<file path="config.mk">
export PLATFORM = ihp-sg13g2
export DESIGN_NAME = pipe_hazard_ctrl_flat
export DESIGN_NICKNAME = d
export VERILOG_FILES = /design/src/rtl/pipe_hazard_ctrl_pkg.sv /design/src/rtl/pipe_hazard_ctrl_if.sv /design/src/rtl/pipe_hazard_ctrl_mc_stall_counter.sv /design/src/rtl/pipe_hazard_ctrl.sv /design/src/flat_wrapper.sv
export SDC_FILE = /design/constraint.sdc
export NUM_CORES = 1
export LEC_CHECK = 0
export BUFFER_PORTS_ARGS = -buffer_cell sg13g2_buf_2
export CAP_MARGIN = 20
export CELL_PAD_IN_SITES_DETAIL_PLACEMENT = 1
export CELL_PAD_IN_SITES_GLOBAL_PLACEMENT = 1
export CORE_AREA = 18 18 81 84
export CTS_CLUSTER_DIAMETER = 40
export CTS_CLUSTER_SIZE = 6
export DETAILED_ROUTE_END_ITERATION = 12
export DIE_AREA = 0 0 99 102
export HOLD_SLACK_MARGIN = 0.1
export PLACE_DENSITY_LB_ADDON = 0.1
export SKIP_LAST_GASP = 1
export SLEW_MARGIN = 20
export SYNTH_ARGS = -nofsm -noshare
export SYNTH_HDL_FRONTEND = slang
export SYNTH_SLANG_ARGS = --single-unit
</file>
<file path="constraint.sdc">
create_clock -name clk -period 1.9 [get_ports clk]
set_input_delay 0.095 -clock clk [delete_from_list [all_inputs] [get_ports clk]]
set_output_delay 0.095 -clock clk [all_outputs]
set_load 0.02 [all_outputs]
</file>
<file path="src/rtl/pipe_hazard_ctrl_pkg.sv">
// Shared constants and types for the pipeline hazard controller.
// Optional build macro: HAZARD_PERF_CNT_EN (stall/flush performance counters).
package pipe_hazard_ctrl_pkg;

  localparam int REG_AW_DEF   = 5;
  localparam int MC_LAT_W_DEF = 4;

  localparam logic [0:0] ST_RUN     = 1'b0;
  localparam logic [0:0] ST_MC_BUSY = 1'b1;

  localparam int unsigned REG_ZERO = 0;

  typedef struct packed {
    logic pc_hold;
    logic hold_ifid;
    logic clear_ifid;
    logic hold_idex;
    logic clear_idex;
    logic hold_exmem;
    logic clear_exmem;
    logic hold_memwb;
    logic clear_memwb;
  } hz_ctrl_t;

endpackage

</file>
<file path="src/rtl/pipe_hazard_ctrl_if.sv">
// Hazard-controller bundle: stage hazard inputs and stage-register hold/clear outputs.
// Optional build macro: HAZARD_PERF_CNT_EN adds the performance counter signals.
interface pipe_hazard_ctrl_if #(
  parameter int REG_AW   = 5,
  parameter int MC_LAT_W = 4
);
  logic [REG_AW-1:0]   id_rs;
  logic [REG_AW-1:0]   id_rt;
  logic                id_uses_rt;
  logic                ex_memread;
  logic [REG_AW-1:0]   ex_rt;
  logic                mem_branch_taken;
  logic                ex_mc_start;
  logic [MC_LAT_W-1:0] ex_mc_lat;
  logic                dmem_wait;

  logic pc_hold;
  logic hold_ifid, clear_ifid;
  logic hold_idex, clear_idex;
  logic hold_exmem, clear_exmem;
  logic hold_memwb, clear_memwb;
  logic mc_busy;
`ifdef HAZARD_PERF_CNT_EN
  logic [31:0] perf_stall_cycles;
  logic [31:0] perf_flushes;
`endif

  modport master (
    output id_rs, id_rt, id_uses_rt, ex_memread, ex_rt, mem_branch_taken,
           ex_mc_start, ex_mc_lat, dmem_wait,
`ifdef HAZARD_PERF_CNT_EN
    input  perf_stall_cycles, perf_flushes,
`endif
    input  pc_hold, hold_ifid, clear_ifid, hold_idex, clear_idex,
           hold_exmem, clear_exmem, hold_memwb, clear_memwb, mc_busy
  );

  modport slave (
    input  id_rs, id_rt, id_uses_rt, ex_memread, ex_rt, mem_branch_taken,
           ex_mc_start, ex_mc_lat, dmem_wait,
`ifdef HAZARD_PERF_CNT_EN
    output perf_stall_cycles, perf_flushes,
`endif
    output pc_hold, hold_ifid, clear_ifid, hold_idex, clear_idex,
           hold_exmem, clear_exmem, hold_memwb, clear_memwb, mc_busy
  );

endinterface

</file>
<file path="src/rtl/pipe_hazard_ctrl_mc_stall_counter.sv">
// Down-counter of remaining multicycle busy cycles: load, decrement, freeze (no op) or abort.
// done_o flags the final busy cycle.
module mc_stall_counter #(
  parameter int MC_LAT_W = 4
) (
  input  logic                clk,
  input  logic                rst_n,
  input  logic                load_i,
  input  logic [MC_LAT_W-1:0] load_val_i,
  input  logic                dec_i,
  input  logic                abort_i,
  output logic [MC_LAT_W-1:0] cnt_o,
  output logic                done_o
);

  logic [MC_LAT_W-1:0] cnt_q, cnt_d;

  always_comb begin
    cnt_d = cnt_q;
    if (abort_i)
      cnt_d = '0;
    else if (load_i)
      cnt_d = load_val_i;
    else if (dec_i && cnt_q != '0)
      cnt_d = cnt_q - MC_LAT_W'(1);
  end

  always_ff @(posedge clk or negedge rst_n) begin
    if (!rst_n)
      cnt_q <= '0;
    else
      cnt_q <= cnt_d;
  end

  assign cnt_o  = cnt_q;
  assign done_o = (cnt_q == MC_LAT_W'(1));

endmodule

</file>
<file path="src/rtl/pipe_hazard_ctrl.sv">
// ID-stage hazard controller: load-use stall, branch flush, multicycle EX stall, dmem wait.
// Optional build macro: HAZARD_PERF_CNT_EN adds perf_stall_cycles / perf_flushes.
module pipe_hazard_ctrl
  import pipe_hazard_ctrl_pkg::*;
#(
  parameter int REG_AW   = REG_AW_DEF,
  parameter int MC_LAT_W = MC_LAT_W_DEF
) (
  input  logic                 clk,
  input  logic                 rst_n,
  pipe_hazard_ctrl_if.slave    bus
);

  logic [0:0]          state_q, state_d;
  logic [MC_LAT_W-1:0] mc_cnt;
  logic                mc_done;
  logic                busy, mc_go, lat_ge3, load_use;
  logic                cnt_load, cnt_dec, cnt_abort;
  hz_ctrl_t            ctrl;

  assign busy    = (state_q == ST_MC_BUSY);
  assign lat_ge3 = (bus.ex_mc_lat >= MC_LAT_W'(3));
  assign mc_go   = !busy && bus.ex_mc_start && (bus.ex_mc_lat >= MC_LAT_W'(2));

  assign load_use = bus.ex_memread && (bus.ex_rt != REG_AW'(REG_ZERO)) &&
                    ((bus.ex_rt == bus.id_rs) ||
                     (bus.id_uses_rt && bus.ex_rt == bus.id_rt));

  assign cnt_abort = !bus.dmem_wait && bus.mem_branch_taken;
  assign cnt_load  = !bus.dmem_wait && !bus.mem_branch_taken && mc_go;
  assign cnt_dec   = !bus.dmem_wait && !bus.mem_branch_taken && busy;

  // The counter holds busy cycles still to come after the start cycle, so a
  // lat-cycle op stalls for lat-1 cycles in total.
  mc_stall_counter #(.MC_LAT_W(MC_LAT_W)) u_mc_cnt (
    .clk        (clk),
    .rst_n      (rst_n),
    .load_i     (cnt_load),
    .load_val_i (bus.ex_mc_lat - MC_LAT_W'(2)),
    .dec_i      (cnt_dec),
    .abort_i    (cnt_abort),
    .cnt_o      (mc_cnt),
    .done_o     (mc_done)
  );

  always_comb begin
    state_d = state_q;
    if (!bus.dmem_wait) begin
      if (bus.mem_branch_taken)
        state_d = ST_RUN;
      else if (busy && mc_done)
        state_d = ST_RUN;
      else if (mc_go && lat_ge3)
        state_d = ST_MC_BUSY;
    end
  end

  always_ff @(posedge clk or negedge rst_n) begin
    if (!rst_n)
      state_q <= ST_RUN;
    else
      state_q <= state_d;
  end

  always_comb begin
    ctrl = '0;
    if (!rst_n) begin
      ctrl.pc_hold     = 1'b1;
      ctrl.clear_ifid  = 1'b1;
      ctrl.clear_idex  = 1'b1;
      ctrl.clear_exmem = 1'b1;
      ctrl.clear_memwb = 1'b1;
    end else if (bus.dmem_wait) begin
      ctrl.pc_hold    = 1'b1;
      ctrl.hold_ifid  = 1'b1;
      ctrl.hold_idex  = 1'b1;
      ctrl.hold_exmem = 1'b1;
      ctrl.hold_memwb = 1'b1;
    end else if (bus.mem_branch_taken) begin
      ctrl.clear_ifid  = 1'b1;
      ctrl.clear_idex  = 1'b1;
      ctrl.clear_exmem = 1'b1;
    end else if (busy || mc_go) begin
      // EX op keeps its slot; a bubble enters EX/MEM while it iterates.
      ctrl.pc_hold     = 1'b1;
      ctrl.hold_ifid   = 1'b1;
      ctrl.hold_idex   = 1'b1;
      ctrl.clear_exmem = 1'b1;
    end else if (load_use) begin
      ctrl.pc_hold    = 1'b1;
      ctrl.hold_ifid  = 1'b1;
      ctrl.clear_idex = 1'b1;
    end
  end

  assign bus.pc_hold     = ctrl.pc_hold;
  assign bus.hold_ifid   = ctrl.hold_ifid;
  assign bus.clear_ifid  = ctrl.clear_ifid;
  assign bus.hold_idex   = ctrl.hold_idex;
  assign bus.clear_idex  = ctrl.clear_idex;
  assign bus.hold_exmem  = ctrl.hold_exmem;
  assign bus.clear_exmem = ctrl.clear_exmem;
  assign bus.hold_memwb  = ctrl.hold_memwb;
  assign bus.clear_memwb = ctrl.clear_memwb;
  assign bus.mc_busy     = busy;

`ifdef HAZARD_PERF_CNT_EN
  logic [31:0] stall_cnt_q, flush_cnt_q;

  always_ff @(posedge clk or negedge rst_n) begin
    if (!rst_n) begin
      stall_cnt_q <= '0;
      flush_cnt_q <= '0;
    end else begin
      if (ctrl.pc_hold)
        stall_cnt_q <= stall_cnt_q + 32'd1;
      if (bus.mem_branch_taken && !bus.dmem_wait)
        flush_cnt_q <= flush_cnt_q + 32'd1;
    end
  end

  assign bus.perf_stall_cycles = stall_cnt_q;
  assign bus.perf_flushes      = flush_cnt_q;
`else
  logic unused_cnt;
  assign unused_cnt = ^mc_cnt;
`endif

endmodule
</file>
<file path="src/flat_wrapper.sv">
// flat-port wrapper written by rule: the top's interface ports become plain ports
module pipe_hazard_ctrl_flat import pipe_hazard_ctrl_pkg::*;
#(
  parameter int REG_AW   = REG_AW_DEF,
  parameter int MC_LAT_W = MC_LAT_W_DEF
)
  (clk, rst_n, bus_id_rs, bus_id_rt, bus_id_uses_rt, bus_ex_memread, bus_ex_rt, bus_mem_branch_taken, bus_ex_mc_start, bus_ex_mc_lat, bus_dmem_wait, bus_pc_hold, bus_hold_ifid, bus_clear_ifid, bus_hold_idex, bus_clear_idex, bus_hold_exmem, bus_clear_exmem, bus_hold_memwb, bus_clear_memwb, bus_mc_busy);
  pipe_hazard_ctrl_if #(.REG_AW(REG_AW), .MC_LAT_W(MC_LAT_W)) bus_i ();
  input  logic clk;
  input  logic rst_n;
  input wire logic [$bits(bus_i.id_rs)-1:0] bus_id_rs;
  input wire logic [$bits(bus_i.id_rt)-1:0] bus_id_rt;
  input wire logic [$bits(bus_i.id_uses_rt)-1:0] bus_id_uses_rt;
  input wire logic [$bits(bus_i.ex_memread)-1:0] bus_ex_memread;
  input wire logic [$bits(bus_i.ex_rt)-1:0] bus_ex_rt;
  input wire logic [$bits(bus_i.mem_branch_taken)-1:0] bus_mem_branch_taken;
  input wire logic [$bits(bus_i.ex_mc_start)-1:0] bus_ex_mc_start;
  input wire logic [$bits(bus_i.ex_mc_lat)-1:0] bus_ex_mc_lat;
  input wire logic [$bits(bus_i.dmem_wait)-1:0] bus_dmem_wait;
  output wire logic [$bits(bus_i.pc_hold)-1:0] bus_pc_hold;
  output wire logic [$bits(bus_i.hold_ifid)-1:0] bus_hold_ifid;
  output wire logic [$bits(bus_i.clear_ifid)-1:0] bus_clear_ifid;
  output wire logic [$bits(bus_i.hold_idex)-1:0] bus_hold_idex;
  output wire logic [$bits(bus_i.clear_idex)-1:0] bus_clear_idex;
  output wire logic [$bits(bus_i.hold_exmem)-1:0] bus_hold_exmem;
  output wire logic [$bits(bus_i.clear_exmem)-1:0] bus_clear_exmem;
  output wire logic [$bits(bus_i.hold_memwb)-1:0] bus_hold_memwb;
  output wire logic [$bits(bus_i.clear_memwb)-1:0] bus_clear_memwb;
  output wire logic [$bits(bus_i.mc_busy)-1:0] bus_mc_busy;
  assign bus_i.id_rs = bus_id_rs;
  assign bus_i.id_rt = bus_id_rt;
  assign bus_i.id_uses_rt = bus_id_uses_rt;
  assign bus_i.ex_memread = bus_ex_memread;
  assign bus_i.ex_rt = bus_ex_rt;
  assign bus_i.mem_branch_taken = bus_mem_branch_taken;
  assign bus_i.ex_mc_start = bus_ex_mc_start;
  assign bus_i.ex_mc_lat = bus_ex_mc_lat;
  assign bus_i.dmem_wait = bus_dmem_wait;
  assign bus_pc_hold = bus_i.pc_hold;
  assign bus_hold_ifid = bus_i.hold_ifid;
  assign bus_clear_ifid = bus_i.clear_ifid;
  assign bus_hold_idex = bus_i.hold_idex;
  assign bus_clear_idex = bus_i.clear_idex;
  assign bus_hold_exmem = bus_i.hold_exmem;
  assign bus_clear_exmem = bus_i.clear_exmem;
  assign bus_hold_memwb = bus_i.hold_memwb;
  assign bus_clear_memwb = bus_i.clear_memwb;
  assign bus_mc_busy = bus_i.mc_busy;
  pipe_hazard_ctrl #(.REG_AW(REG_AW), .MC_LAT_W(MC_LAT_W)) u_core (.clk(clk), .rst_n(rst_n), .bus(bus_i));
endmodule
</file>
<file path="ihp-sg13g2_excerpts/config.mk">
# From ihp-sg13g2/config.mk (excerpt)
# The design's config.mk overrides what is set with ?=.
export DONT_USE_CELLS += \
sg13g2_lgcp_1 \
sg13g2_sighold \
sg13g2_slgcp_1 \
sg13g2_dfrbp_2
export IO_PLACER_V ?= Metal2
export IO_PLACER_H ?= Metal3
export MIN_ROUTING_LAYER    ?= Metal2
export MAX_ROUTING_LAYER    ?= Metal5
</file>
<file path="ihp-sg13g2_excerpts/tech.lef">
# From ihp-sg13g2/lef/sg13g2_tech.lef (excerpt)
LAYER Metal1
  TYPE ROUTING ;
  DIRECTION HORIZONTAL ;
  PITCH 0.42 ;
  WIDTH 0.16 ;
END Metal1
LAYER Metal2
  TYPE ROUTING ;
  DIRECTION VERTICAL ;
  PITCH 0.48 ;
  WIDTH 0.20 ;
END Metal2
LAYER Metal3
  TYPE ROUTING ;
  DIRECTION HORIZONTAL ;
  PITCH 0.42 ;
  WIDTH 0.20 ;
END Metal3
LAYER Metal4
  TYPE ROUTING ;
  DIRECTION VERTICAL ;
  PITCH 0.48 ;
  WIDTH 0.20 ;
END Metal4
LAYER Metal5
  TYPE ROUTING ;
  DIRECTION HORIZONTAL ;
  PITCH 0.42 ;
  WIDTH 0.20 ;
END Metal5
# From ihp-sg13g2/lef/sg13g2_stdcell.lef (excerpt)
SITE CoreSite
  CLASS CORE ;
  SIZE 0.48 BY 3.78 ;
END CoreSite
</file>
<file path="ihp-sg13g2_excerpts/setRC.tcl">
# From ihp-sg13g2/setRC.tcl (excerpt)
# kohm/um and pF/um, for estimates until the routed wires are extracted.
set_layer_rc -layer Metal2 -resistance 2.53519E-03 -capacitance 1.69121E-04
set_layer_rc -layer Metal3 -resistance 1.54329E-03 -capacitance 1.82832E-04
set_layer_rc -layer Metal4 -resistance 6.31424E-04 -capacitance 1.66454E-04
set_layer_rc -layer Metal5 -resistance 6.84051E-04 -capacitance 8.57431E-05
set_wire_rc -signal -resistance 2.07259E-03 -capacitance 1.73072E-04
set_wire_rc -clock -resistance 2.48603E-03 -capacitance 1.44812E-04
</file>
<file path="ihp-sg13g2_excerpts/cells.lib">
/* Excerpt of the cell library that the flow read, with its values unchanged. Cells: for some kinds
   of gate, the type with the most total area after synthesis (run 1). Some cells of the worst setup
   path after layout (run 1) are included. Delay tables are given for some arcs of that path, cut to
   the rows and columns near its slews and loads. Of an arc's conditions, only those that set its
   delay on the path are kept. Other cells, attributes and tables are omitted. */
/* ihp-sg13g2/lib/sg13g2_stdcell_typ_1p20V_25C.lib */
library (sg13g2_stdcell_typ_1p20V_25C) {
  delay_model : table_lookup;
  capacitive_load_unit (1,pf);
  leakage_power_unit : "1pW";
  time_unit : "1ns";
  voltage_unit : "1V";
  input_threshold_pct_fall : 50;
  input_threshold_pct_rise : 50;
  nom_temperature : 25;
  nom_voltage : 1.2;
  output_threshold_pct_fall : 50;
  output_threshold_pct_rise : 50;
  slew_lower_threshold_pct_fall : 20;
  slew_lower_threshold_pct_rise : 20;
  slew_upper_threshold_pct_fall : 80;
  slew_upper_threshold_pct_rise : 80;
  operating_conditions (sg13g2_stdcell_typ_1p20V_25C) {
    process : 1;
    temperature : 25;
    voltage : 1.2;
  }
  lu_table_template (TIMING_DELAY_7x7ds1) {
    variable_1 : input_net_transition;
    variable_2 : total_output_net_capacitance;
  }
  cell (sg13g2_a21o_1) {
    area : 12.7008;
    pin (X) {
      direction : "output";
      function : "((A1*A2)+B1)";
      max_capacitance : 0.3;
      timing () {
        related_pin : "A2";
        timing_sense : positive_unate;
        timing_type : combinational;
        when : "!B1";
        cell_rise (TIMING_DELAY_7x7ds1) {
          index_1 ("0.0186, 0.0966, 0.174, 0.3294");
          index_2 ("0.001, 0.0234");
          values ( \
            "0.0846909, 0.155278", \
            "0.117911, 0.188922", \
            "0.142171, 0.214277", \
            "0.17877, 0.252846" \
          );
        }
      }
    }
    pin (A1) {
      direction : "input";
      capacitance : 0.00271758;
      rise_capacitance : 0.00270998;
      fall_capacitance : 0.00272519;
    }
    pin (A2) {
      direction : "input";
      capacitance : 0.00280734;
      rise_capacitance : 0.00285139;
      fall_capacitance : 0.00276328;
    }
    pin (B1) {
      direction : "input";
      capacitance : 0.00263163;
      rise_capacitance : 0.00269596;
      fall_capacitance : 0.00256731;
    }
  }
  cell (sg13g2_a22oi_1) {
    area : 10.8486;
    pin (Y) {
      direction : "output";
      function : "!((A1*A2)+(B1*B2))";
      max_capacitance : 0.3;
      timing () {
        related_pin : "A1";
        timing_sense : negative_unate;
        timing_type : combinational;
        when : "(A2 * B1)";
        cell_fall (TIMING_DELAY_7x7ds1) {
          index_1 ("0.0966, 0.174");
          index_2 ("0.001, 0.0234");
          values ( \
            "0.0760862, 0.181709", \
            "0.0964667, 0.219119" \
          );
        }
      }
    }
    pin (A1) {
      direction : "input";
      capacitance : 0.00310361;
      rise_capacitance : 0.00308057;
      fall_capacitance : 0.00312665;
    }
    pin (A2) {
      direction : "input";
      capacitance : 0.00309569;
      rise_capacitance : 0.00314706;
      fall_capacitance : 0.00304433;
    }
    pin (B1) {
      direction : "input";
      capacitance : 0.00303787;
      rise_capacitance : 0.00317505;
      fall_capacitance : 0.0029007;
    }
    pin (B2) {
      direction : "input";
      capacitance : 0.00301539;
      rise_capacitance : 0.00307879;
      fall_capacitance : 0.002952;
    }
  }
  cell (sg13g2_buf_2) {
    area : 9.072;
    pin (X) {
      direction : "output";
      function : "A";
      max_capacitance : 0.6;
      timing () {
        related_pin : "A";
        timing_sense : positive_unate;
        timing_type : combinational;
        cell_rise (TIMING_DELAY_7x7ds1) {
          index_1 ("0.0186, 0.0966, 0.174");
          index_2 ("0.001, 0.0468");
          values ( \
            "0.0560683, 0.126202", \
            "0.0935084, 0.164723", \
            "0.117733, 0.190429" \
          );
        }
        cell_fall (TIMING_DELAY_7x7ds1) {
          index_1 ("0.0186, 0.0966");
          index_2 ("0.001, 0.0468");
          values ( \
            "0.0610477, 0.122568", \
            "0.0973287, 0.160149" \
          );
        }
      }
    }
    pin (A) {
      direction : "input";
      capacitance : 0.00261926;
      rise_capacitance : 0.002663;
      fall_capacitance : 0.00257552;
    }
  }
  cell (sg13g2_dfrbpq_1) {
    area : 48.9888;
    cell_leakage_power : 510.516;
    pin (Q) {
      direction : "output";
      function : "IQ";
      max_capacitance : 0.3;
    }
    pin (CLK) {
      direction : "input";
      capacitance : 0.00276968;
      rise_capacitance : 0.00296935;
      fall_capacitance : 0.00253673;
    }
    pin (D) {
      direction : "input";
      capacitance : 0.00141962;
      rise_capacitance : 0.00140953;
      fall_capacitance : 0.00142972;
    }
    pin (RESET_B) {
      direction : "input";
      capacitance : 0.00508666;
      rise_capacitance : 0.00509659;
      fall_capacitance : 0.00507838;
    }
    ff (IQ,IQN) {
      clear : "RESET_B'";
      clocked_on : "CLK";
      next_state : "D";
    }
  }
  cell (sg13g2_nand2b_2) {
    area : 14.5152;
    cell_leakage_power : 207.93;
    pin (Y) {
      direction : "output";
      function : "!(!A_N*B)";
      max_capacitance : 0.6;
    }
    pin (A_N) {
      direction : "input";
      capacitance : 0.00219968;
      rise_capacitance : 0.00223209;
      fall_capacitance : 0.00216728;
    }
    pin (B) {
      direction : "input";
      capacitance : 0.00561566;
      rise_capacitance : 0.00570838;
      fall_capacitance : 0.00552294;
    }
  }
  cell (sg13g2_nor3_1) {
    area : 9.072;
    pin (Y) {
      direction : "output";
      function : "!(A+B+C)";
      max_capacitance : 0.3;
      timing () {
        related_pin : "A";
        timing_sense : negative_unate;
        timing_type : combinational;
        cell_rise (TIMING_DELAY_7x7ds1) {
          index_1 ("0.0186, 0.0966");
          index_2 ("0.001, 0.0234");
          values ( \
            "0.0767666, 0.275602", \
            "0.10234, 0.302984" \
          );
        }
      }
    }
    pin (A) {
      direction : "input";
      capacitance : 0.00301098;
      rise_capacitance : 0.00297013;
      fall_capacitance : 0.00305182;
    }
    pin (B) {
      direction : "input";
      capacitance : 0.00302226;
      rise_capacitance : 0.00301265;
      fall_capacitance : 0.00303188;
    }
    pin (C) {
      direction : "input";
      capacitance : 0.00289876;
      rise_capacitance : 0.00297618;
      fall_capacitance : 0.00282134;
    }
  }
  cell (sg13g2_o21ai_1) {
    area : 9.072;
    cell_leakage_power : 126.64;
    pin (Y) {
      direction : "output";
      function : "!((A1+A2)*B1)";
      max_capacitance : 0.3;
      timing () {
        related_pin : "A1";
        timing_sense : negative_unate;
        timing_type : combinational;
        cell_rise (TIMING_DELAY_7x7ds1) {
          index_1 ("0.0186, 0.0966");
          index_2 ("0.001, 0.0234");
          values ( \
            "0.0668415, 0.223627", \
            "0.0953483, 0.256032" \
          );
        }
      }
    }
    pin (A1) {
      direction : "input";
      capacitance : 0.00337155;
      rise_capacitance : 0.00346418;
      fall_capacitance : 0.00327892;
    }
    pin (A2) {
      direction : "input";
      capacitance : 0.0033406;
      rise_capacitance : 0.00352754;
      fall_capacitance : 0.00315366;
    }
    pin (B1) {
      direction : "input";
      capacitance : 0.00320963;
      rise_capacitance : 0.00329962;
      fall_capacitance : 0.00311964;
    }
  }
  cell (sg13g2_xor2_1) {
    area : 14.5152;
    cell_leakage_power : 184.817;
    pin (X) {
      direction : "output";
      function : "(A^B)";
      max_capacitance : 0.3;
      timing () {
        related_pin : "A";
        timing_sense : positive_unate;
        timing_type : combinational;
        when : "!B";
        cell_fall (TIMING_DELAY_7x7ds1) {
          index_1 ("0.0186, 0.0966");
          index_2 ("0.001, 0.0234, 0.039");
          values ( \
            "0.0876569, 0.14919, 0.184604", \
            "0.116582, 0.179129, 0.214719" \
          );
        }
      }
    }
    pin (A) {
      direction : "input";
      capacitance : 0.00574527;
      rise_capacitance : 0.00581365;
      fall_capacitance : 0.00567688;
    }
    pin (B) {
      direction : "input";
      capacitance : 0.00513561;
      rise_capacitance : 0.00521677;
      fall_capacitance : 0.00505445;
    }
  }
}
</file>
# [Word level (Yosys, flattened, before mapping)]
# Index checks and enable logic that the tools add are counted.
[word_totals] in_bits=26 out_inout_bits=10 ff_bits=5
[classes] n_addsub=2 magnitude_cmp=2 eq_ne=3 bitwise_logic=1 reduce_logical=22 n_mux=30
[op_table] op="$mux 1" count=23
[op_table] op="$logic_and 1x1->1" count=12
[op_table] op="$mux 4" count=3
[op_table] op="$eq 5x5->1" count=2
[op_table] op="$ge 4x2->1 const B" count=2
[op_table] op="$mux 2" count=4
[op_table] op="$reduce_bool 3->1" count=2
[op_table] op="$reduce_bool 5->1" count=1
[op_table] op="$eq 4x1->1 const B" count=1
[op_table] op="$reduce_bool 4->1" count=1
[op_table] op="$sub 4x1->4 const B" count=1
[op_table] op="$sub 4x2->4 const B" count=1
[op_table] op="$logic_not 1->1" count=3
[op_table] op="$logic_or 1x1->1" count=2
[op_table] op="$reduce_and 2->1" count=1
[op_table] op="$not 1->1" count=1

# [Depth between registers and ports, before layout]
# Gate-level depths: netlist (run 1).
[depth] depth_word=9 depth_mapped=6 depth_no_buf=5

# [Cells and area by module]
# A second synthesis (run 1) with hierarchy kept.
[unflattened] cells_unflattened=89 area_unflattened_um2=1052.3
[modules_own_cells] module="pipe_hazard_ctrl" cells_each=59 area_each_um2=616.9 n_inst=1 seq_area_each_um2=49.0
[modules_own_cells] module="mc_stall_counter" cells_each=30 area_each_um2=435.5 n_inst=1 seq_area_each_um2=196.0

# [Worst setup path before layout (run 1)]
# No wires, ideal clock.
[synth_timing] path_kind="register -> register" start="register u_core.state_q (netlist: u_core.bus.mc_busy)" end="register u_core.u_mc_cnt.cnt_q[2] (netlist: u_core.u_mc_cnt.cnt_o[2])" path_buffers=0 required_time_ns=1.777 path_slack_ns=0.999 period_less_slack_ns=0.901 setup_time_ns=0.123 arrival_time_ns=0.778 stages_incl_launch_ff=5 cell_sequence="dfrbpq_1 > nor4_2 > a21o_1 > o21ai_1 > a21oi_1"
[synth_via] elab_chain_len=6
[synth_rtl] element="from (decl)" line="pipe_hazard_ctrl.sv:14" rtl="logic [0:0] state_q, state_d;"
[synth_rtl] element="from (signal assigned)" line="pipe_hazard_ctrl.sv:62" rtl="state_q <= state_d;"
[synth_rtl] element="$logic_not 1->1" line="pipe_hazard_ctrl.sv:23" rtl="assign mc_go = !busy && bus.ex_mc_start && (bus.ex_mc_lat >= MC_LAT_W'(2));"
[synth_rtl] element="$logic_and 1x1->1 (2 in a row)" line="pipe_hazard_ctrl.sv:23"
[synth_rtl] element="$logic_and 1x1->1" line="pipe_hazard_ctrl.sv:30" rtl="assign cnt_load = !bus.dmem_wait && !bus.mem_branch_taken && mc_go;"
[synth_rtl] element="$mux 4" line="pipe_hazard_ctrl_mc_stall_counter.sv:22" rtl="else if (load_i)"
[synth_rtl] element="$mux 4" line="pipe_hazard_ctrl_mc_stall_counter.sv:20" rtl="if (abort_i)"
[synth_rtl] element="to (signal assigned)" line="pipe_hazard_ctrl_mc_stall_counter.sv:32" rtl="cnt_q <= cnt_d;"
[synth_rtl] element="to (decl)" line="pipe_hazard_ctrl_mc_stall_counter.sv:16" rtl="logic [MC_LAT_W-1:0] cnt_q, cnt_d;"
# Several ways; a longest one is shown, not always the timed one.
# A chain may end at the register's enable or synchronous reset.

# [Worst setup path in the final report (run 1)]
[layout_timing] start="input bus_ex_rt[1]" end="output bus_hold_ifid"
[layout_via] elab_chain_len=9
[layout_rtl] element="from (decl)" line="flat_wrapper.sv:15" rtl="input wire logic [$bits(bus_i.ex_rt)-1:0] bus_ex_rt;"
[layout_rtl] element="$eq 5x5->1" line="pipe_hazard_ctrl.sv:27" rtl="(bus.id_uses_rt && bus.ex_rt == bus.id_rt));"
[layout_rtl] element="$logic_and 1x1->1" line="pipe_hazard_ctrl.sv:27"
[layout_rtl] element="$logic_or 1x1->1" line="pipe_hazard_ctrl.sv:26" rtl="((bus.ex_rt == bus.id_rs) ||"
[layout_rtl] element="$logic_and 1x1->1 (*)" line="pipe_hazard_ctrl.sv:25" rtl="assign load_use = bus.ex_memread && (bus.ex_rt != REG_AW'(REG_ZERO)) &&"
[layout_rtl] element="$mux 2 (*)" line="pipe_hazard_ctrl.sv:89" rtl="end else if (load_use) begin"
[layout_rtl] element="$mux 2 (*)" line="pipe_hazard_ctrl.sv:83" rtl="end else if (busy || mc_go) begin"
[layout_rtl] element="$mux 2 (*)" line="pipe_hazard_ctrl.sv:79" rtl="end else if (bus.mem_branch_taken) begin"
[layout_rtl] element="$mux 2 (*)" line="pipe_hazard_ctrl.sv:73" rtl="end else if (bus.dmem_wait) begin"
[layout_rtl] element="$mux 1 (*)" line="pipe_hazard_ctrl.sv:67" rtl="if (!rst_n) begin"
[layout_rtl] element="to (decl)" line="flat_wrapper.sv:21" rtl="output wire logic [$bits(bus_i.hold_ifid)-1:0] bus_hold_ifid;"
# Every way passes the cells marked *; elsewhere a longest branch is shown, timed or not.

# [Use of the excerpt's cells after synthesis (run 1)]
[synth_cells_by_type] cell_type="dfrbpq_1" count=5 total_area_um2=244.9
[synth_cells_by_type] cell_type="xor2_1" count=9 total_area_um2=130.6
[synth_cells_by_type] cell_type="o21ai_1" count=10 total_area_um2=90.7
[synth_cells_by_type] cell_type="nand2b_2" count=4 total_area_um2=58.1
[synth_cells_by_type] cell_type="a21o_1" count=3 total_area_um2=38.1
[synth_cells_by_type] cell_type="nor3_1" count=3 total_area_um2=27.2
[synth_cells_by_type] cell_type="a22oi_1" count=2 total_area_um2=21.7
[synth_cells_by_type] cell_type="types not in the excerpt (20)" count=43 total_area_um2=435.5
[synth_cells_by_type] cell_type="all cells" count=79 total_area_um2=1046.8

# [Cell delays on the worst setup path of the routed design (run 1)]
# Loads are pin plus wire capacitance. Wire resistance can move a delay away from a plain table lookup.
[layout_launch] path_kind="input -> output" port_arrival_ns=0.0950
[layout_arcs] cell_type="buf_2" arc="A to X" edge_in_out="fall to fall" input_wire_delay_ns=0.0000 input_transition_ns=0.0001 load_pF=0.0196 arc_delay_ns=0.0772
[layout_arcs] cell_type="xor2_1" arc="A to X" edge_in_out="fall to fall" input_wire_delay_ns=0.0002 input_transition_ns=0.0413 load_pF=0.0037 arc_delay_ns=0.1035
[layout_arcs] cell_type="nor3_1" arc="A to Y" edge_in_out="fall to rise" input_wire_delay_ns=0.0000 input_transition_ns=0.0447 load_pF=0.0082 arc_delay_ns=0.1489
[layout_arcs] cell_type="a22oi_1" arc="A1 to Y" edge_in_out="rise to fall" input_wire_delay_ns=0.0002 input_transition_ns=0.1373 load_pF=0.0077 arc_delay_ns=0.1212
[layout_arcs] cell_type="o21ai_1" arc="A1 to Y" edge_in_out="fall to rise" input_wire_delay_ns=0.0001 input_transition_ns=0.0860 load_pF=0.0112 arc_delay_ns=0.1644
[layout_arcs] cell_type="a21o_1" arc="A2 to X" edge_in_out="rise to rise" input_wire_delay_ns=0.0002 input_transition_ns=0.1442 load_pF=0.0030 arc_delay_ns=0.1394
[layout_arcs] cell_type="buf_2" arc="A to X" edge_in_out="rise to rise" input_wire_delay_ns=0.0000 input_transition_ns=0.0301 load_pF=0.0228 arc_delay_ns=0.0949
[layout_capture] arrival_time_ns=0.9456 required_time_ns=1.8050 path_slack_ns=0.8594

==> results.toml, run 1 <==
[outcome]
status = "finished clean"

[logic_synthesis]
syn-mean-instance-area_um2 = 13.25
synth-main-ff-cell = "dfrbpq_1"
synthCells = 79
yosys_warnings = 1
yosysSeqAreaShare_pct = 23.40
syn_area_um2 = 1047
syn-num-nets = 105
ys_ff_latch = 5
synth_cell_types = 27

[hold_path]
hold_depth = 3
worstHoldStart = "bus_ex_mc_lat[0]"
min_to = "u_core.u_mc_cnt.cnt_o[0]"
hold_class = "in -> reg"

[setup_path]
cp_slowest_cell = "o21ai_1"
path_common_cell = "buf_2"
start_kind = "input pin"
reg2regPathDepth = 4
reg2reg_from = "u_core.bus.mc_busy"
crit_family = "compound AO/OA/AOI/OAI gates"
crit_cells = 7
max_stage_delay_ns = 0.16
r2r-end = "u_core.u_mc_cnt.cnt_o[2]"
ff2ff_setup_slack_ns = 0.91
criticalPathCategory = "in -> out"
crit_path_end_kind = "output port"
cp_num_buf_inv = 2
worstPathArrival_ns = 0.95
required_ns = 1.80
crit_chain = "buf_2 > xor2_1 > nor3_1 > a22oi_1 > o21ai_1 > a21o_1 > buf_2"
critPathMaxFanout = 3

[sta]
fin_worst_hold_slack_ns = 0.1338
fin_crit_ns = 1.041
skew_ns = 0.003934
rsz0062_at_grt = "false"
worst_slack_ns = 0.8594
finalHoldViolCount = 0
tns_ns = 0
slew_viol_final = 0
worst_pin_slew_ns = 0.3041
drv_fanout = 0
slew_headroom_pct = 87.87
period_share_pct = 54.77
finalSetupViolCount = 0
max_freq_mhz = 961.0

[placement]
gp_congestion = 0.5299
dp_hpwl_um = 2501
io_buffer_count = 35
dp_slack_ns = 0.8286
dp_cells = 114

[power]
seqPwrFrac_pct = 48.7
intPower_uw = 272.0
irDropWorstVdd_mv = 0.8641
switching_share_pct = 31.22
leakage_nw = 157.5
combPwrFrac_pct = 35.2
power_switching_uw = 123.5
clkPwrFrac_pct = 16.0
power.density_nw_per_um2 = 286.6

[floorplan]
tap_cells = 0
io_pins = 36
start_util_pct = 26.11
placementRows = 17
die_h_um = 102
die-area_um2 = 10100
core_um2 = 4010
die_x_um = 99

[grt]
grt_use_total_pct = 4.266
grt_pass1_wl_um = 4636
grt_overflow = 0
grt_pass1_vias = 738
antenna_found_initial = 0
grt_max_degree = 9

[clock_tree]
cts_hold_buf = 0
clockBufferDepth = 2
clkSlewWorstSetupHoldPaths_ns = 0.04
postCtsSetupBuffers = 0
cts_made_buffers = 3
root_buffer = "buf_2"
clock-sinks = 5
htreeDepth = 1
cts_resized = 0
clkLatencyLatePin_ns = 0.15
cts_tree = "done"

[job]
maxCapViolations = 0

[detailed_routing]
num_vias = 634
wirelength_um = 2932
final_antenna_net_count = 0
drc = 0
vias_per_cell = 5.373
drt_first_pass_iters = 3
routedWlPerCell_um = 24.85
drt_iter0_markers = 33

[cells_and_area]
layout-drive-gt1-share_pct = 38.98
area_growth_pct = 31.89
final_cells = 118
final_nets = 145
num_antenna_cells = 0
final_util_pct = 34.43
-- cells in the final DEF (no fill, tap or decap), types with 3 or more instances in the layout --
cell and n:
dfrbpq_1 5, nor3_1 3, o21ai_1 10, nand2_1 3, nor2_1 6, xor2_1 9
nand2b_2 4, inv_1 7, a21o_1 3, buf_2 38, a21oi_1 5
-- kinds of logic after synthesis --
group           after synthesis  synth area share, %
xor+xnor                     11                15.25
buf+inv                       8                6.066
simple gates                 33                33.80
flops                         5                23.40
compound gates               22                21.48
-- worst max path at each step --
stage                       startpoint                       end  slack, ns
floorplan           u_core.bus.mc_busy  u_core.u_mc_cnt.cnt_o[2]        1.0
global placement          bus_ex_rt[1]               bus_pc_hold       0.84
detailed placement        bus_ex_rt[1]             bus_hold_ifid       0.83
CTS                       bus_ex_rt[1]               bus_pc_hold       0.83
global route              bus_ex_rt[2]             bus_hold_ifid       0.73
finish                    bus_ex_rt[1]             bus_hold_ifid       0.86
-- cell usage after synthesis, drive strengths merged (3+ instances only) --
cell type | number | area (µm²)
nor2 | 6 | 43.55
nor4 | 3 | 54.43
o21ai | 10 | 90.72
inv | 6 | 32.66
nand2 | 4 | 32.66
nor3 | 3 | 27.22
a21o | 3 | 38.10
nand2b | 6 | 76.20
a21oi | 6 | 59.88
xor2 | 9 | 130.6
dfrbpq | 5 | 244.9
-- through the flow --
stage	total power, mW	instance area (µm²)
2_1_floorplan	0.2784	1047
3_3_place_gp	0.3325	1348
6_report	0.3958	1381
3_5_place_dp	0.3343	1348
5_1_grt	0.4267	1381
4_1_cts	0.3997	1381
-- state kept, by name, indices dropped and copies added (netlist names) --
signal	cells
u_core.u_mc_cnt.cnt_o	4
u_core.bus.mc_busy	1
-- worst register-to-register path, delay by kind of cell, from the launching register on --
| family | cells | stage delay, ns |
|---|---|---|
| flops | 1 | 0.24 |
| compound gates | 3 | 0.31 |
| simple gates | 1 | 0.31 |
-- area by class of cell --
class                           instances  area, µm²
Timing Repair Buffer                   37      332.0
Inverter                                6      32.66
Sequential cell                         5      244.9
Clock buffer                            3      27.22
Fill cell                             322       2629
Clock inverter                          1      5.443
Multi-Input combinational cell         66      738.5
-- power by group through the flow --
| stage | Combinational (mW) | Sequential (mW) | Clock [mW] |
|---|---|---|---|
| finish | 0.139 | 0.193 | 0.0634 |
| global route | 0.159 | 0.195 | 0.0725 |
| CTS | 0.142 | 0.192 | 0.0652 |
| detailed placement | 0.141 | 0.194 | 0 |
| global placement | 0.139 | 0.193 | 0 |
| floorplan | 0.0869 | 0.191 | 0 |
-- per-layer routing --
metal / part of all wire (%) / vias to the layer above / wire length (µm) / track usage, %
Metal2: 57 / 273 / 1678 / 11.19
Metal5: 0 / - / 0 / 0
Metal3: 41 / 5 / 1209 / 6.280
Metal1: - / 356 / - / -
Metal4: 1.5 / 0 / 44 / 0.09403
No activity file was read; power rests on OpenSTA's default activity.
==> run 2, diff against run 1 <==
- clock period: 1.9 -> 1 ns (I/O delays scaled with it)
==> results.toml, run 2 (same netlist as run 1, synthesis figures left out) <==
[outcome]
status = "finished clean"

[setup_path]
crit_path_end_kind = "output port"
worstPathArrival_ns = 0.89
critPathMaxFanout = 4
path_common_cell = "buf_2"
crit_chain = "buf_2 > a21oi_2 > nand2b_2 > nor3_1 > or2_1 > buf_2"
max_stage_delay_ns = 0.21
start_kind = "flop"
cp_num_buf_inv = 2
cp_slowest_cell = "dfrbpq_2"
criticalPathCategory = "reg -> out"
crit_family = "simple AND/OR/NAND/NOR gates"
required_ns = 0.95

[hold_path]
hold_class = "in -> reg"

[clock_tree]
postCtsSetupBuffers = 0
cts_made_buffers = 3
htreeDepth = 1
clkLatencyLatePin_ns = 0.15
cts_tree = "done"
clock-sinks = 5
root_buffer = "buf_2"
clkSlewWorstSetupHoldPaths_ns = 0.04
clockBufferDepth = 2

[cells_and_area]
layout-drive-gt1-share_pct = 40.16
area_growth_pct = 39.34
num_antenna_cells = 0
mostFrequentLayoutCells = "37 x buf_2, 10 x o21ai_1, 9 x xor2_1"
final_common_cell = "buf_2"
final_cell_area_um2 = 1459
final_util_pct = 36.38
largest_reg_flops = 4
final_nets = 149

[power]
power_uw = 765.9
leakage_nw = 152.4
power.density_nw_per_um2 = 525.0
irDropWorstVdd_mv = 0.7508

[grt]
grt_util_metal2_pct = 10.34
antenna_found_initial = 0
grt_use_total_pct = 3.953
top_usage_layer = "Metal2"
grt_util_metal3_pct = 5.909
grt_max_degree = 8
grt_pass1_wl_um = 4420
use_metal4_pct = 0
grt_overflow = 0
grt_pass1_vias = 694

[job]
maxCapViolations = 0

[floorplan]
placementRows = 17
start_util_pct = 26.11
tap_cells = 0
io_pins = 36
die_x_um = 99
die_h_um = 102
die-area_um2 = 10100
core_um2 = 4010

[sta]
slew_headroom_pct = 90.26
fin_crit_ns = 0.9437
worst_pin_slew_ns = 0.2443
worst_slack_ns = 0.05630
skew_ns = 0.008710
max_freq_mhz = 1060
finalSetupViolCount = 0
drv_fanout = 0
slew_viol_final = 0
finalHoldViolCount = 0
tns_ns = 0
period_share_pct = 94.37
rsz0062_at_grt = "true"

[detailed_routing]
routedWlPerCell_um = 23.57
drt_iter0_markers = 36
num_vias = 649
vias_per_cell = 5.320
wirelength_um = 2876
drt_first_pass_iters = 4
drc = 0
final_antenna_net_count = 0

[placement]
dp_slack_ns = 0.05593
dpl_cell_area_um2 = 1370
dp_hpwl_um = 2466
io_buffer_count = 35
gp_congestion = 0.5469
-- run 2: layout make-up --
| type | instances | area [µm²] |
|---|---|---|
| Fill cell | 322 | 2551 |
| Inverter | 6 | 32.66 |
| Timing Repair Buffer | 41 | 401.0 |
| Clock inverter | 1 | 5.443 |
| Clock buffer | 3 | 27.22 |
| Sequential cell | 5 | 246.8 |
| Multi-Input combinational cell | 66 | 745.7 |
-- run 2: worst register-to-register path: stages, from the launching register on --
cell and delay, ns:
dfrbpq_2 0.21, nor4_2 0.25, buf_1 0.14, nand3_1 0.09, a21oi_1 0.07
-- run 2: power by group --
part	internal, mW	switching (mW)	total [mW]
combinational	0.138	0.146	0.285
sequential	0.334	0.0313	0.365
clock	0.0619	0.0542	0.116
-- run 2: repair_timing --
item | in CTS | in global routing
hold endpoints to repair | 1 | 0
resized for setup | 0 | 5
hold buffers | 1 | 0
setup endpoints to repair | 0 | 3
-- run 2: final timing paths --
check	startpoint	endpoint	slack [ns]	depth (start not counted)
max in group asynchronous	rst_n	u_core.u_mc_cnt.cnt_o[1]	0.69	2
worst min-delay path	bus_ex_mc_lat[1]	u_core.u_mc_cnt.cnt_o[1]	0.10	2
worst max-delay path	u_core.bus.mc_busy	bus_clear_idex	0.06	6
worst min register to register	u_core.u_mc_cnt.cnt_o[2]	u_core.u_mc_cnt.cnt_o[2]	0.33	2
worst max register to register	u_core.bus.mc_busy	u_core.u_mc_cnt.cnt_o[0]	0.11	4
min in group asynchronous	rst_n	u_core.bus.mc_busy	0.28	2
-- run 2: metal layers --
metal   vias to the layer above  wire (µm)
Metal1                      364          -
Metal2                      273       1665
Metal3                       12       1176
Metal4                        0         34
Metal5                        -          0
-- run 2: stage by stage --
stage,cells,hold slack [ns]
6_report,122,0.1019
5_1_grt,122,0.1023
4_1_cts,122,0.1036
3_5_place_dp,117,0.2376
3_3_place_gp,117,0.2393
2_1_floorplan,79,0.1345
==> run 3, diff against run 2 <==
- GPL_TIMING_DRIVEN: not set -> 1
- RECOVER_POWER: not set -> 100
- SLEW_MARGIN: 20 -> 30
==> results.toml, run 3 (same netlist as run 1, synthesis figures left out) <==
[outcome]
status = "finished clean"

[power]
seqPwrFrac_pct = 47.7
power.density_nw_per_um2 = 525.7
switching_share_pct = 30.28
power_switching_uw = 231.6
combPwrFrac_pct = 37.1
clkPwrFrac_pct = 15.2
intPower_uw = 533.2
irDropWorstVdd_mv = 0.7508
leakage_nw = 152.3

[cells_and_area]
final_cell_area_um2 = 1455
layout-drive-gt1-share_pct = 38.52
final_nets = 149
final_common_cell = "buf_2"
final_util_pct = 36.29
final_cells = 122
num_antenna_cells = 0
area_growth_pct = 38.99
mostFrequentLayoutCells = "35 x buf_2, 10 x o21ai_1, 9 x xor2_1"
largest_reg_flops = 4

[setup_path]
reg2reg_from = "u_core.bus.mc_busy"
critPathMaxFanout = 4
ff2ff_setup_slack_ns = 0.11
path_common_cell = "buf_2"
criticalPathCategory = "reg -> out"
crit_path_end_kind = "output port"
start_kind = "flop"
r2r-end = "u_core.u_mc_cnt.cnt_o[0]"
cp_slowest_cell = "dfrbpq_2"
max_stage_delay_ns = 0.21
worstPathArrival_ns = 0.89
reg2regPathDepth = 4
crit_chain = "buf_2 > a21oi_2 > nand2b_2 > nor3_1 > or2_1 > buf_2"
required_ns = 0.95

[placement]
gp_congestion = 0.5469
dp_slack_ns = 0.05593
dpl_cell_area_um2 = 1370
dp_hpwl_um = 2466
io_buffer_count = 35
dp_cells = 117

[floorplan]
core_um2 = 4010
tap_cells = 0
die_x_um = 99
io_pins = 36
die-area_um2 = 10100
start_util_pct = 26.11
placementRows = 17
die_h_um = 102

[detailed_routing]
drt_first_pass_iters = 4
final_antenna_net_count = 0
routedWlPerCell_um = 23.57
wirelength_um = 2875
num_vias = 648
drt_iter0_markers = 37
drc = 0
vias_per_cell = 5.311

[sta]
period_share_pct = 94.37
skew_ns = 0.008710
worst_pin_slew_ns = 0.2442
slew_headroom_pct = 90.26
worst_slack_ns = 0.05631
drv_fanout = 0
finalSetupViolCount = 0
finalHoldViolCount = 0
max_freq_mhz = 1060
fin_crit_ns = 0.9437
rsz0062_at_grt = "true"
tns_ns = 0
slew_viol_final = 0

[hold_path]
min_to = "u_core.u_mc_cnt.cnt_o[1]"
hold_depth = 2
worstHoldStart = "bus_ex_mc_lat[1]"
hold_class = "in -> reg"

[clock_tree]
clock-sinks = 5
cts_made_buffers = 3
htreeDepth = 1
cts_tree = "done"
clockBufferDepth = 2
clkLatencyLatePin_ns = 0.15
root_buffer = "buf_2"
clkSlewWorstSetupHoldPaths_ns = 0.04

[job]
maxCapViolations = 0

[grt]
grt_use_total_pct = 3.953
antenna_found_initial = 0
grt_pass1_vias = 694
grt_max_degree = 8
grt_overflow = 0
grt_pass1_wl_um = 4420
-- run 3: changes by cell type in the layout (fill, tap and decap cells not counted) --
cell / before / now
buf_2: 37 / 35
buf_1: 4 / 6
-- run 3: layer usage --
| metal | share of wire, % | vias up | wire length (µm) | GRT usage (%) |
|---|---|---|---|---|
| Metal5 | 0 | - | 0 | 0 |
| Metal1 | - | 364 | - | - |
| Metal4 | 0.90 | 0 | 26 | 0 |
| Metal2 | 58 | 274 | 1672 | 10.34 |
| Metal3 | 41 | 10 | 1176 | 5.909 |
-- run 3: worst max-delay path by stage --
stage                        from                        to
6_report       u_core.bus.mc_busy            bus_clear_idex
5_1_grt        u_core.bus.mc_busy            bus_clear_idex
4_1_cts        u_core.bus.mc_busy            bus_clear_idex
3_5_place_dp         bus_ex_rt[3]             bus_hold_ifid
3_3_place_gp         bus_ex_rt[3]             bus_hold_ifid
2_1_floorplan  u_core.bus.mc_busy  u_core.u_mc_cnt.cnt_o[2]
-- run 3: metrics by stage --
step / hold slack (ns) / power, mW
2_1_floorplan: 0.1345 / 0.5289
3_3_place_gp: 0.2393 / 0.6361
3_5_place_dp: 0.2376 / 0.6355
4_1_cts: 0.1036 / 0.7499
5_1_grt: 0.1023 / 0.8166
6_report: 0.1019 / 0.7649
-- run 3: power by group through the flow --
| stage | clock network (mW) | logic, mW | registers [mW] |
|---|---|---|---|
| after global routing | 0.130 | 0.317 | 0.369 |
| final | 0.116 | 0.284 | 0.365 |
| after CTS | 0.113 | 0.275 | 0.362 |
| after detailed placement | 0 | 0.271 | 0.364 |
| after floorplan | 0 | 0.165 | 0.364 |
| after global placement | 0 | 0.273 | 0.363 |
-- run 3: layout make-up --
type	instances	area, µm²
clock buffer	3	27.22
clock inverter	1	5.443
fill	323	2555
inverter	6	32.66
multi-input combinational	66	745.7
sequential	5	246.8
timing repair buffer	41	397.4
-- run 3: what timing repair did --
item                                    4_1_cts  5_1_grt
gates resized for setup                       0        5
hold buffers                                  1        0
setup buffers                                 0        0
endpoints found under the hold margin         1        0
endpoints found under the setup margin        0        3
-- run 3: worst max-delay path, delay by kind of cell, from the launching register on --
| family | cells | cell delay, ns |
|---|---|---|
| AOI/OAI and AO/OA | 1 | 0.09 |
| buffers and inverters | 2 | 0.18 |
| DFF | 1 | 0.21 |
| and+or+nand+nor | 3 | 0.26 |
